--- src/rtl/weight_buffer_db.sv ---
// weight_buffer_db: double-buffered convolution weight store.
// Words stream serially into a shadow bank; a swap copies a complete shadow
// set into the active bank in one cycle so the convolver sees a stable kernel.
// Optional feature macro: WEIGHT_BUFFER_PARALLEL_EN adds a one-cycle parallel
// shadow load through the write / weight_write ports.
module weight_buffer_db #(
   parameter  int DATA_WIDTH = 16,
   parameter  int N          = 25,
   localparam int CNT_W      = $clog2(N + 1)
) (
   input  logic                    clock,
   input  logic                    reset,
   input  logic                    load_valid,
   output logic                    load_ready,
   input  logic [DATA_WIDTH-1:0]   load_data,
   input  logic                    swap,
   input  logic                    flush,
`ifdef WEIGHT_BUFFER_PARALLEL_EN
   input  logic                    write,
   input  logic [N*DATA_WIDTH-1:0] weight_write,
`endif
   output logic                    shadow_full,
   output logic [CNT_W-1:0]        load_count,
   output logic                    active_valid,
   output logic [N*DATA_WIDTH-1:0] weight_read
);

   typedef enum logic {
      ST_LOAD = 1'b0,
      ST_FULL = 1'b1
   } state_t;

   state_t              state_reg, state_next;
   logic [CNT_W-1:0]    count_reg, count_next;
   logic                active_valid_reg;
   logic                swap_fire;
   logic                par_fire;
   logic                load_fire;
   logic                write_en;
   logic [N*DATA_WIDTH-1:0] write_bus;

`ifdef WEIGHT_BUFFER_PARALLEL_EN
   assign write_en  = write;
   assign write_bus = weight_write;
`else
   assign write_en  = 1'b0;
   assign write_bus = '0;
`endif

   // State and fill-count registers
   always_ff @(posedge clock) begin
      if (reset) begin
         state_reg <= ST_LOAD;
         count_reg <= '0;
      end else begin
         state_reg <= state_next;
         count_reg <= count_next;
      end
   end

   // Next-state logic: flush beats swap/parallel write, which beat serial load
   always_comb begin
      state_next = state_reg;
      count_next = count_reg;
      swap_fire  = 1'b0;
      par_fire   = 1'b0;
      load_fire  = 1'b0;
      if (flush) begin
         state_next = ST_LOAD;
         count_next = '0;
      end else begin
         if (state_reg == ST_FULL && swap) begin
            swap_fire  = 1'b1;
            state_next = ST_LOAD;
            count_next = '0;
         end
         // A parallel write lands after any same-cycle swap has taken the old set
         if (write_en) begin
            par_fire   = 1'b1;
            state_next = ST_FULL;
            count_next = CNT_W'(N);
         end else if (!swap_fire && load_valid && load_ready) begin
            load_fire  = 1'b1;
            count_next = count_reg + CNT_W'(1);
            if (count_reg == CNT_W'(N - 1)) begin
               state_next = ST_FULL;
            end
         end
      end
   end

   // Outputs decoded from state only (ready never looks at load_valid)
   always_comb begin
      load_ready  = (state_reg == ST_LOAD) && !reset && !write_en;
      shadow_full = (state_reg == ST_FULL);
   end

   // Active set becomes valid on the first swap and stays valid until reset
   always_ff @(posedge clock) begin
      if (reset) begin
         active_valid_reg <= 1'b0;
      end else if (swap_fire) begin
         active_valid_reg <= 1'b1;
      end
   end

   assign load_count   = count_reg;
   assign active_valid = active_valid_reg;

   genvar gi;
   generate
      for (gi = 0; gi < N; gi++) begin : g_slot
         logic [DATA_WIDTH-1:0] shadow_reg;
         logic [DATA_WIDTH-1:0] active_reg;

         // Shadow slot: parallel load or the serial word addressed by the count
         always_ff @(posedge clock) begin
            if (reset) begin
               shadow_reg <= '0;
            end else if (par_fire) begin
               shadow_reg <= write_bus[gi*DATA_WIDTH +: DATA_WIDTH];
            end else if (load_fire && count_reg == CNT_W'(gi)) begin
               shadow_reg <= load_data;
            end
         end

         // Active slot: captures the shadow word on a swap
         always_ff @(posedge clock) begin
            if (reset) begin
               active_reg <= '0;
            end else if (swap_fire) begin
               active_reg <= shadow_reg;
            end
         end

         assign weight_read[gi*DATA_WIDTH +: DATA_WIDTH] = active_reg;
      end
   endgenerate

endmodule

--- config.mk ---
export PLATFORM = ihp-sg13g2
export DESIGN_NAME = weight_buffer_db
export DESIGN_NICKNAME = d
export VERILOG_FILES = /design/src/rtl/weight_buffer_db.sv
export SDC_FILE = /design/constraint.sdc
export NUM_CORES = 1
export LEC_CHECK = 0
export ABC_AREA = 1
export BUFFER_PORTS_ARGS = -buffer_cell sg13g2_buf_4
export CAP_MARGIN = 20
export CELL_PAD_IN_SITES_DETAIL_PLACEMENT = 0
export CELL_PAD_IN_SITES_GLOBAL_PLACEMENT = 1
export CORE_MARGIN = 20
export CORE_UTILIZATION = 29
export CTS_CLUSTER_SIZE = 5
export DETAILED_ROUTE_END_ITERATION = 10
export GPL_TIMING_DRIVEN = 0
export PLACE_DENSITY = 0.58
export RECOVER_POWER = 50
export REMOVE_ABC_BUFFERS = 1
export SLEW_MARGIN = 20
export SYNTH_ARGS = -nofsm -noshare
export SYNTH_HDL_FRONTEND = slang
export SYNTH_SLANG_ARGS = --single-unit
--- constraint.sdc ---
create_clock -name clock -period 2.3 [get_ports clock]
set_clock_uncertainty 0.15 [all_clocks]
set_input_delay 0.46 -clock clock [delete_from_list [all_inputs] [get_ports clock]]
set_output_delay 0.46 -clock clock [all_outputs]
set_load 0.01 [all_outputs]
==> results by group, run 1 <==
Run status
  – Status: complete, but fails checks
  – Failing checks: max-fanout violations

Timing
  – Fin crit share: 98.67%
  – Pins over their slew limit: 0
  – Slew at the pin with the worst max-slew slack: 657.0 ps
  – Setup violations, final: 0
  – Slew HR: 73.80%
  – Hold Fails Final Rpt: 0
  – Fin crit period: approximately 2300 ps
  – Max-fanout violation count: 1
  – Highest Clock Rate: roughly 440 MHz

Yosys
  – Sequential share of the synthesized area: between 50% and 60%
  – Mapped Area: between 60,000 and 70,000 sq um
  – Post-Syn Instances: 3,905
  – Yosys warning total: 1
  – Netlist cell types: 24
  – Flops & latches, synth: about 810
  – Top_reg_cell synth: dfrbpq_1
  – Syn Area/Cell: 16.92 sq um

Global route
  – Vias in the first global route: 30,940
  – Grt total ovfl: 0
  – Largest net degree at the start of global routing: 17
  – GRT Util Overall: 8.957%
  – Initial antenna violation count: 3
  – First-pass GRT wire length: about 260 mm

Routing
  – Routed length per instance: 34.15 microns
  – DR WL Metal3: 88.77 mm
  – Post-route ant nets: 0
  – Via count: between 20,000 and 30,000
  – Initial DRC count: 1,120
  – Top Metal Used: Metal5
  – DRC: 0
  – Vias per cell: around 5.3
  – DR WL Metal4: ~2.1 mm
  – DRT Metal2 WL: slightly below 100 mm
  – Final wirelength: around 190 mm
  – Detailed Routing Iterations Pass 1: 5

Floorplan
  – Die W: 517.3 microns
  – IO Pins: between 400 and 500
  – Rows: 125
  – Tap cells: 0
  – Starting Density: 29.33%
  – Core area: between 200,000 and 250,000 sq um
  – Die area: 267,600 sq um
  – Die Span Y: a little over 500 microns

Cells and area
  – Nets: 5,540
  – Share of layout cells above drive strength 1: 7.572%
  – Non-filler instance count after layout: 5,526
  – Fillcell total: ~14,000
  – Most frequent cells in the layout: tiehi (807), dfrbpq_1 (806), buf_1 (694), inv_1 (464), a21oi_1 (453)
  – Commonest non-fill, non-tap cell in the layout: tiehi
  – Area Growth Syn to Fin: 30.59%

Power and ir drop
  – Worst VDD drop: 14.04 mV
  – Leakage: 9163 nW
  – Pwr dens: 450.8 nW/um^2
  – Pwr Total: 38.89 mW

CTS
  – Htree depth: 5
  – Worst skew pair latency: ~420 ps
  – CTS Buf Count: 211
  – CTS Sinks: 807
  – Max Buffers Root-to-Sink: 4
  – CTS tree: built
  – Clock transition at path regs: 20 ps
  – Clk Tree Root Cell: buf_16

Placed design
  – GP Congestion: slightly above 0.5
  – HPWL after DPL: 142.2 mm
  – Dpl cells: 5,292
  – Buffers on Ports: 428

Worst setup path
  – Req. time, crit path: 2420 ps
  – CP Capture Type: flop
  – Arrival @ worst endpoint: approximately 2400 ps
  – Worst-path fanout max: 8
  – WS Path Type: in -> reg
  – Startpoint types: input pin

Worst hold path
  – Worst Hold Class: in -> reg

Flow run
  – Max-Cap Viols: 0
-- power by group --
part / switching (mW) / internal (mW)
Clock: 5.53 / 13.5
Combinational: 0.661 / 0.165
Sequential: 0.00596 / 19.1
-- per-stage QoR --
stage                     worst slack, ps  utilization (%)  TNS [ps]  hold WS, ps  cell area [sq um]
after floorplan                    -10280                -  -5628570        118.8              68210
after global placement             -19820            33.04         -        129.7              74420
after detailed placement            -1944            34.63   -619210        129.7              77990
after CTS                           2.365            39.08         0        5.345              88010
after global routing              -0.9823            38.29    -1.724        5.469              86230
final                               30.69            38.30         0        121.1              86260
-- cell type report --
type	count	area, sq um	share of cell area (%)
Timing Repair Buffer	934	8319	9.644
Multi-Input combinational cell	2284	20170	23.38
Sequential cell	807	39540	45.83
Clock buffer	214	9685	11.23
Tie cell	807	5857	6.790
Inverter	474	2664	3.088
Antenna cell	6	32.66	0.03786
-- cells in the mapped netlist, types with 2 or more instances --
cell type | n | area, sq um
a21oi_1 | 453 | 4110
nand2b_1 | 240 | 2177
inv_1 | 465 | 2531
buf_2 | 78 | 707.6
o21ai_1 | 452 | 4101
buf_4 | 40 | 580.6
nand2_2 | 13 | 141.5
buf_8 | 45 | 1061
nor3_1 | 80 | 725.8
inv_2 | 3 | 21.77
nor2_1 | 194 | 1408
inv_8 | 6 | 108.9
dfrbpq_1 | 807 | 39530
buf_16 | 2 | 90.72
nor2_2 | 43 | 468.1
nand2_1 | 282 | 2047
buf_1 | 174 | 1263
nor3_2 | 26 | 424.6
nand3_1 | 258 | 2341
nor2b_1 | 240 | 2177
-- critical path, cell delays in order --
cell and delay (ps):
buf_4 110, buf_4 120, buf_4 120, nor2_2 110, nand3_1 110, buf_4 100, buf_4 110, nor2_2 100
buf_4 160, nand2_2 100, buf_4 130, buf_2 160, inv_8 40, buf_2 140, buf_4 160, nor2_1 40
nor3_1 110
-- path summary, 6_finish.rpt --
check / start / to / slack [ps] / depth (start not counted)
max: reset / g_slot[8].shadow_reg[8]$_SDFFE_PP0P_ / 30 / 17
min: load_data[10] / g_slot[15].shadow_reg[10]$_SDFFE_PP0P_ / 120 / 3
max reg2reg: shadow_full$_SDFF_PP0_ / g_slot[8].shadow_reg[8]$_SDFFE_PP0P_ / 210 / 14
min reg2reg: g_slot[16].active_reg[1]$_SDFFE_PP0P_ / g_slot[16].active_reg[1]$_SDFFE_PP0P_ / 130 / 2
-- per-layer routing --
layer,GRT usage (%),up-vias
Metal1,-,15630
Metal5,0,-
Metal3,15.31,231
Metal2,21.00,13330
Metal4,0,2
-- logic make-up (layout without fill, tap and decap cells) --
group | Yosys count | after routing | share of synthesized area [%]
AO/OA/AOI/OAI | 907 | 907 | 12.46
AND/OR/NAND/NOR | 1377 | 1377 | 18.04
buffers and inverters | 813 | 1622 | 9.635
other | 1 | 813 | 0.01099
flip-flops | 807 | 807 | 59.85
-- repair_timing --
action | CTS | global route
hold buffers | 2 | 8
gates cloned | 0 | 0
setup endpoints to repair | 436 | 281
pin swaps | 6 | 3
setup buffers | 6 | 3
hold endpoints to repair | 2 | 10
gates resized for setup | 86 | 35
(Power assumes the default switching activity.)
==> run 2: changes to the inputs <==
--- a/config.mk
+++ b/config.mk
@@ -18,6 +18,7 @@
 export PLACE_DENSITY = 0.58
 export RECOVER_POWER = 50
 export REMOVE_ABC_BUFFERS = 1
+export SETUP_SLACK_MARGIN = 0.4
 export SLEW_MARGIN = 20
 export SYNTH_ARGS = -nofsm -noshare
 export SYNTH_HDL_FRONTEND = slang
==> run 2 against run 1 <==
Compared with the run above:
- the run still ends with max-fanout violations unresolved
- worst setup slack better by 140 ps
- utilization up 0.98 points
- wire length up 0.72%
- sequential power about the same
- hold slack better by 4.3 ps
- critical path type unchanged
- highest routed layer is now Metal4
==> results by group, run 2 (same netlist as run 1, synthesis figures left out) <==
Worst setup path
  – Crit-path slowest cell: nand2_1 (was buf_4)
  – Req. time, crit path: 2430 ps (was 2420 ps)
  – CP Cell Sequence: buf_1 -> buf_1 -> buf_16 -> buf_16 -> buf_16 -> nor2_1 -> nand3_1 -> buf_4 -> buf_16 -> nor2_2 -> nand2_1 -> buf_4 -> inv_8 -> buf_2 -> buf_2 -> nor2_1 -> nor3_1 (was buf_4 -> buf_4 -> buf_4 -> nor2_2 -> nand3_1 -> buf_4 -> buf_4 -> nor2_2 -> buf_4 -> nand2_2 -> buf_4 -> buf_2 -> inv_8 -> buf_2 -> buf_4 -> nor2_1 -> nor3_1)
  – CP Capture Type: flop (unchanged)
  – Arrival @ worst endpoint: 2250 ps (was 2390 ps)
  – Worst path max stage delay: 190 ps (was 160 ps)
  – WS Path Type: in -> reg (unchanged)
  – Startpoint types: input pin (unchanged)
  – CP most frequent cell: buf_16 (was buf_4)
  – Worst-path fanout max: 8 (unchanged)

CTS
  – Max Buffers Root-to-Sink: 4 (unchanged)
  – CTS Sinks: 807 (unchanged)
  – CTS Buf Count: 211 (unchanged)
  – CTS tree: built (unchanged)
  – Clock transition at path regs: 20 ps (about the same)
  – Clk Tree Root Cell: buf_16 (unchanged)
  – Worst skew pair latency: 420 ps (about the same)
  – Htree depth: 5 (unchanged)

Cells and area
  – Share of layout cells above drive strength 1: 10.47% (was 7.572%)
  – Area Growth Syn to Fin: 33.94% (was 30.59%)
  – Final Core Density: 39.29% (was 38.30%)
  – Most frequent cells in the layout: dfrbpq_1 (807), tiehi (807), buf_1 (615), inv_1 (462), a21oi_1 (453) (was tiehi (807), dfrbpq_1 (806), buf_1 (694), inv_1 (464), a21oi_1 (453))
  – Nets: 5,599 (was 5,540)
  – Non-filler instance count after layout: 5,582 (was 5,526)

Global route
  – Vias in the first global route: 31,100 (was 30,940)
  – Largest net degree at the start of global routing: 17 (unchanged)
  – Grt total ovfl: 0 (unchanged)
  – Initial antenna violation count: 1 (was 3)
  – GRT Util Overall: 9.006% (was 8.957%)
  – First-pass GRT wire length: 264.9 mm (was 263.4 mm)

Timing
  – WHS: 125.5 ps (was 121.1 ps)
  – Hold Fails Final Rpt: 0 (unchanged)
  – Fin crit period: 2127 ps (was 2269 ps)
  – Highest Clock Rate: 470.2 MHz (was 440.7 MHz)
  – RSZ-0062 raised after global routing: true
  – Setup_tns: 0 ps (unchanged)
  – Setup violations, final: 0 (unchanged)
  – Max-fanout violation count: 1 (unchanged)
  – Pins over their slew limit: 0 (unchanged)
  – Slew at the pin with the worst max-slew slack: 568.2 ps (was 657.0 ps)
  – Slew HR: 77.34% (was 73.80%)
  – Fin crit share: 92.46% (was 98.67%)

Power and ir drop
  – Worst VDD drop: 14.01 mV (was 14.04 mV)
  – Pwr dens: 439.9 nW/um^2 (was 450.8 nW/um^2)
  – Combinational share of power: 2.2% (was 2.1%)
  – P_int: 32.71 mW (was 32.68 mW)
  – Pwr Total: 38.92 mW (was 38.89 mW)
  – Switch share: 15.94% (was 15.93%)
  – Seq pwr share: 49.0% (about the same)
  – Switch Pwr: 6.204 mW (was 6.193 mW)
  – Leakage: 9081 nW (was 9163 nW)
  – Clk pwr share: 48.8% (was 48.9%)

Worst hold path
  – Worst Hold Class: in -> reg (unchanged)

Flow run
  – Max-Cap Viols: 0 (unchanged)

Placed design
  – HPWL after DPL: 142.2 mm (unchanged)
  – Dpl cells: 5,292 (unchanged)
  – GP Congestion: 0.5032 (unchanged)
  – Buffers on Ports: 428 (unchanged)

Run status
  – Status: complete, but fails checks (unchanged)
  – Failing checks: max-fanout violations (unchanged)

Floorplan
  – Rows: 125 (unchanged)
  – IO Pins: 429 (unchanged)
  – Tap cells: 0 (unchanged)
  – Die Span Y: 517.3 microns (unchanged)
  – Core area: 225,200 sq um (unchanged)
  – Die W: 517.3 microns (unchanged)
  – Die area: 267,600 sq um (unchanged)
  – Starting Density: 29.33% (unchanged)

Routing
  – Via count: 29,470 (was 29,190)
  – Post-route ant nets: 0 (unchanged)
  – Initial DRC count: 1,131 (was 1,120)
  – Vias per cell: 5.279 (was 5.283)
  – Routed length per instance: 34.05 microns (was 34.15 microns)
  – Final wirelength: 190.1 mm (was 188.7 mm)
  – Detailed Routing Iterations Pass 1: 5 (unchanged)
  – DRC: 0 (unchanged)
## run 2: cell count changes in the layout (fill, tap and decap cells not counted), moves of 7 or more
cell / change
buf_1: -79
buf_16: +23
buf_2: +80
buf_4: -8
buf_8: +50
dlygate4sd3_1: -7
nor2b_1: -16
nor2b_2: +16
## run 2: final cells by class
cell class	instances	area, sq um
Multi-Input combinational cell	2284	20260
Antenna cell	3	16.33
Inverter	474	2667
Timing Repair Buffer	993	10460
Tie cell	807	5857
Fill cell	14130	136700
Sequential cell	807	39530
Clock buffer	214	9685
## run 2: worst max-delay path, delay by kind of cell
family,cells,cell delay [ps]
buffers and inverters,11,1080
AND/OR/NAND/NOR,6,690
## run 2: path summary, 6_finish.rpt
| path | from | endpoint | slack (ps) | depth (start not counted) |
|---|---|---|---|---|
| max reg2reg | shadow_full$_SDFF_PP0_ | g_slot[20].shadow_reg[2]$_SDFFE_PP0P_ | 350 | 12 |
| max | reset | g_slot[20].shadow_reg[2]$_SDFFE_PP0P_ | 170 | 17 |
| min | load_data[10] | g_slot[16].shadow_reg[10]$_SDFFE_PP0P_ | 130 | 3 |
| min reg2reg | g_slot[10].active_reg[11]$_SDFFE_PP0P_ | g_slot[10].active_reg[11]$_SDFFE_PP0P_ | 130 | 2 |
## run 2: power groups by stage
stage               Sequential (mW)  Clock, mW  Combinational (mW)
detailed placement             19.2          0               0.813
finish                         19.1       19.0               0.861
CTS                            19.1       19.1               0.854
floorplan                      19.2          0                1.19
global placement               19.2          0                2.11
global route                   19.1       19.8               0.985
## run 2: repair_timing
item                                    4_1_cts  5_1_grt
endpoints found under the setup margin      772      536
hold endpoints to repair                      2        1
setup buffers                                45       25
hold buffers                                  2        1
pin swaps                                     8       10
gates resized for setup                     327      137
## run 2: layer usage
layer	global-route usage, %	wire [microns]	vias to the layer above	share of wire, %
Metal5	0	0	-	0
Metal3	15.34	89160	272	47
Metal4	0.02783	2046	0	1.1
Metal1	-	-	15750	-
Metal2	21.16	98850	13450	52
## run 2: through the flow
stage / worst slack (ps) / cell area (sq um)
global route: 170.6 / 88460
detailed placement: -1944 / 77990
global placement: -19820 / 74420
CTS: 397.1 / 89660
floorplan: -10280 / 68210
finish: 173.3 / 88480
==> run 3: changes to the inputs <==
--- a/config.mk
+++ b/config.mk
@@ -16,7 +16,6 @@
 export DETAILED_ROUTE_END_ITERATION = 10
 export GPL_TIMING_DRIVEN = 0
 export PLACE_DENSITY = 0.58
-export RECOVER_POWER = 50
 export REMOVE_ABC_BUFFERS = 1
 export SETUP_SLACK_MARGIN = 0.4
 export SLEW_MARGIN = 20
==> run 3 against run 2 <==
Compared with the run above:
- the flow still finishes with violations (max-fanout violations)
- sequential share of layout area shrank 1.1 points
- first-iteration DRC count decreased by 7.7%
- hold slack about the same
- cell count about the same
- sequential power is essentially flat
- flip-flop and latch count stayed put
- worst setup slack better by 180 ps
- critical path type unchanged
==> results by group, run 3 (same netlist as run 1, synthesis figures left out) <==
Timing
  – RSZ-0062 raised after global routing: true (unchanged)
  – Slew at the pin with the worst max-slew slack: 565.8 ps (was 568.2 ps)
  – Setup violations, final: 0 (unchanged)
  – Max-fanout violation count: 1 (unchanged)
  – Slew HR: 77.44% (was 77.34%)
  – Hold Fails Final Rpt: 0 (unchanged)
  – WHS: 125.7 ps (was 125.5 ps)
  – Pins over their slew limit: 0 (unchanged)
  – Highest Clock Rate: 513.0 MHz (was 470.2 MHz)
  – Fin crit period: 1949 ps (was 2127 ps)
  – Fin crit share: 84.75% (was 92.46%)

CTS
  – Clk Tree Root Cell: buf_16 (unchanged)
  – CTS Sinks: 807 (unchanged)
  – CTS Buf Count: 211 (unchanged)
  – Clock transition at path regs: 20 ps (about the same)
  – Htree depth: 5 (unchanged)
  – Worst skew pair latency: 420 ps (about the same)
  – Max Buffers Root-to-Sink: 4 (unchanged)
  – CTS tree: built (unchanged)

Run status
  – Status: complete, but fails checks (unchanged)
  – Failing checks: max-fanout violations (unchanged)

Worst setup path
  – Startpoint types: input pin (unchanged)
  – CP most frequent cell: buf_16 (unchanged)
  – Worst R2R End: g_slot[8].shadow_reg[10]$_SDFFE_PP0P_ (was g_slot[20].shadow_reg[2]$_SDFFE_PP0P_)
  – Crit. path cell count: 22 (was 17)
  – Delay-heaviest family, CP: buffers and inverters (unchanged)
  – CP Cell Sequence: buf_16 -> buf_16 -> buf_16 -> buf_16 -> buf_16 -> nor2_2 -> nand3_1 -> buf_4 -> buf_16 -> nor2_2 -> buf_8 -> buf_16 -> nand2_2 -> buf_1 -> buf_1 -> buf_1 -> buf_1 -> buf_1 -> buf_2 -> buf_8 -> nor2_2 -> nor3_2 (was buf_1 -> buf_1 -> buf_16 -> buf_16 -> buf_16 -> nor2_1 -> nand3_1 -> buf_4 -> buf_16 -> nor2_2 -> nand2_1 -> buf_4 -> inv_8 -> buf_2 -> buf_2 -> nor2_1 -> nor3_1)
  – R2r setup slk: 490 ps (was 350 ps)
  – Worst path max stage delay: 110 ps (was 190 ps)
  – Setup crit start: reset (unchanged)
  – Crit-path slowest cell: buf_4 (was nand2_1)
  – WP buf/inv: 16 (was 11)
  – Worst r2r path cells: 17 (was 12)
  – Req. time, crit path: 2450 ps (was 2430 ps)
  – WS Path Type: in -> reg (unchanged)
  – Last element of the critical path: g_slot[8].shadow_reg[10]$_SDFFE_PP0P_ (was g_slot[20].shadow_reg[2]$_SDFFE_PP0P_)
  – R2R Path Start: shadow_full$_SDFF_PP0_ (unchanged)
  – Arrival @ worst endpoint: 2100 ps (was 2250 ps)
  – CP Capture Type: flop (unchanged)
  – Worst-path fanout max: 8 (unchanged)

Power and ir drop
  – Leakage: 9052 nW (was 9081 nW)
  – Pwr dens: 429.5 nW/um^2 (was 439.9 nW/um^2)
  – Pwr Total: 38.94 mW (was 38.92 mW)
  – Worst VDD drop: 14.09 mV (was 14.01 mV)

Routing
  – Routed length per instance: 33.99 microns (was 34.05 microns)
  – Initial DRC count: 1,044 (was 1,131)
  – Via count: 29,370 (was 29,470)
  – DRC: 0 (unchanged)
  – Detailed Routing Iterations Pass 1: 5 (unchanged)
  – Post-route ant nets: 0 (unchanged)
  – Final wirelength: 189.7 mm (was 190.1 mm)
  – Vias per cell: 5.264 (was 5.279)

Global route
  – Grt total ovfl: 0 (unchanged)
  – Vias in the first global route: 31,100 (unchanged)
  – GRT Util Overall: 9.006% (unchanged)
  – Initial antenna violation count: 1 (unchanged)
  – Largest net degree at the start of global routing: 17 (unchanged)
  – First-pass GRT wire length: 264.9 mm (unchanged)

Placed design
  – GP Congestion: 0.5032 (unchanged)
  – Dpl cells: 5,292 (unchanged)
  – Buffers on Ports: 428 (unchanged)
  – HPWL after DPL: 142.2 mm (unchanged)

Worst hold path
  – Min-delay src: load_data[10] (unchanged)
  – Worst Hold Class: in -> reg (unchanged)

Floorplan
  – Core area: 225,200 sq um (unchanged)
  – Die area: 267,600 sq um (unchanged)
  – Die W: 517.3 microns (unchanged)
  – IO Pins: 429 (unchanged)
  – Die Span Y: 517.3 microns (unchanged)
  – Tap cells: 0 (unchanged)
  – Starting Density: 29.33% (unchanged)
  – Rows: 125 (unchanged)

Cells and area
  – Commonest non-fill, non-tap cell in the layout: tiehi
  – Antenna Cells: 0 (was 3)
  – Nets: 5,599 (unchanged)
  – Most frequent cells in the layout: tiehi (807), dfrbpq_1 (806), inv_1 (462), buf_4 (454), a21oi_1 (453) (was dfrbpq_1 (807), tiehi (807), buf_1 (615), inv_1 (462), a21oi_1 (453))
  – Share of layout cells above drive strength 1: 18.23% (was 10.47%)
  – Non-filler instance count after layout: 5,579 (was 5,582)
  – Area Growth Syn to Fin: 37.24% (was 33.94%)

Flow run
  – Max-Cap Viols: 0 (unchanged)
run 3: cell types whose count changed in the layout (fill, tap and decap cells not counted), sizes merged:
cell / delta
buf: +124
antennanp: -3
dlygate4sd2: -124
run 3: final cells by class:
class,instances,area [sq um]
clock buffer,214,9685
fill,13930,134600
inverter,474,2667
multi-input combinational,2284,20300
sequential,807,39540
tie,807,5857
timing repair buffer,993,12620
run 3: power breakdown:
part / switching, mW / internal, mW / total, mW
Combinational: 0.674 / 0.196 / 0.870
Clock: 5.54 / 13.5 / 19.0
Sequential: 0.00597 / 19.1 / 19.1
run 3: worst min-delay path by stage:
stage | to | cells past startpoint | slack (ps)
final | g_slot[16].shadow_reg[10]$_SDFFE_PP0P_ | 3 | 130
after global routing | g_slot[4].shadow_reg[7]$_SDFFE_PP0P_ | 3 | 20
after CTS | g_slot[8].shadow_reg[10]$_SDFFE_PP0P_ | 3 | 5
after detailed placement | g_slot[24].shadow_reg[10]$_SDFFE_PP0P_ | 2 | 130
after global placement | g_slot[7].active_reg[13]$_SDFFE_PP0P_ | 2 | 130
after floorplan | g_slot[15].shadow_reg[0]$_SDFFE_PP0P_ | 2 | 120
run 3: per-stage QoR:
stage               instance area [sq um]  util, %  setup TNS, ps  setup slack (ps)
CTS                                 89660    39.81              0             397.1
global placement                    74420    33.04              -            -19820
detailed placement                  77990    34.63        -619210             -1944
finish                              90660    40.26              0             350.8
floorplan                           68210        -       -5628570            -10280
global route                        90660    40.26              0             330.8
run 3: timing repair:
| action | 4_1_cts | 5_1_grt |
|---|---|---|
| resized for setup | 327 | 137 |
| pin swaps | 8 | 10 |
| endpoints found under the hold margin | 2 | 1 |
| setup buffers | 45 | 25 |
| hold buffers | 2 | 1 |
| setup endpoints to repair | 772 | 536 |
| cloned | 0 | 0 |
run 3: tightest hold or removal path, delay by kind of cell:
kind                   cells  cell delay [ps]
and+or+nand+nor            2              120
buffers and inverters      1               80
run 3: metal layers:
layer	GRT usage [%]	wire, microns	vias up
Metal5	0	0	-
Metal2	21.16	98670	13390
Metal3	15.34	88970	238
Metal1	-	-	15740
Metal4	0.02783	2003	0
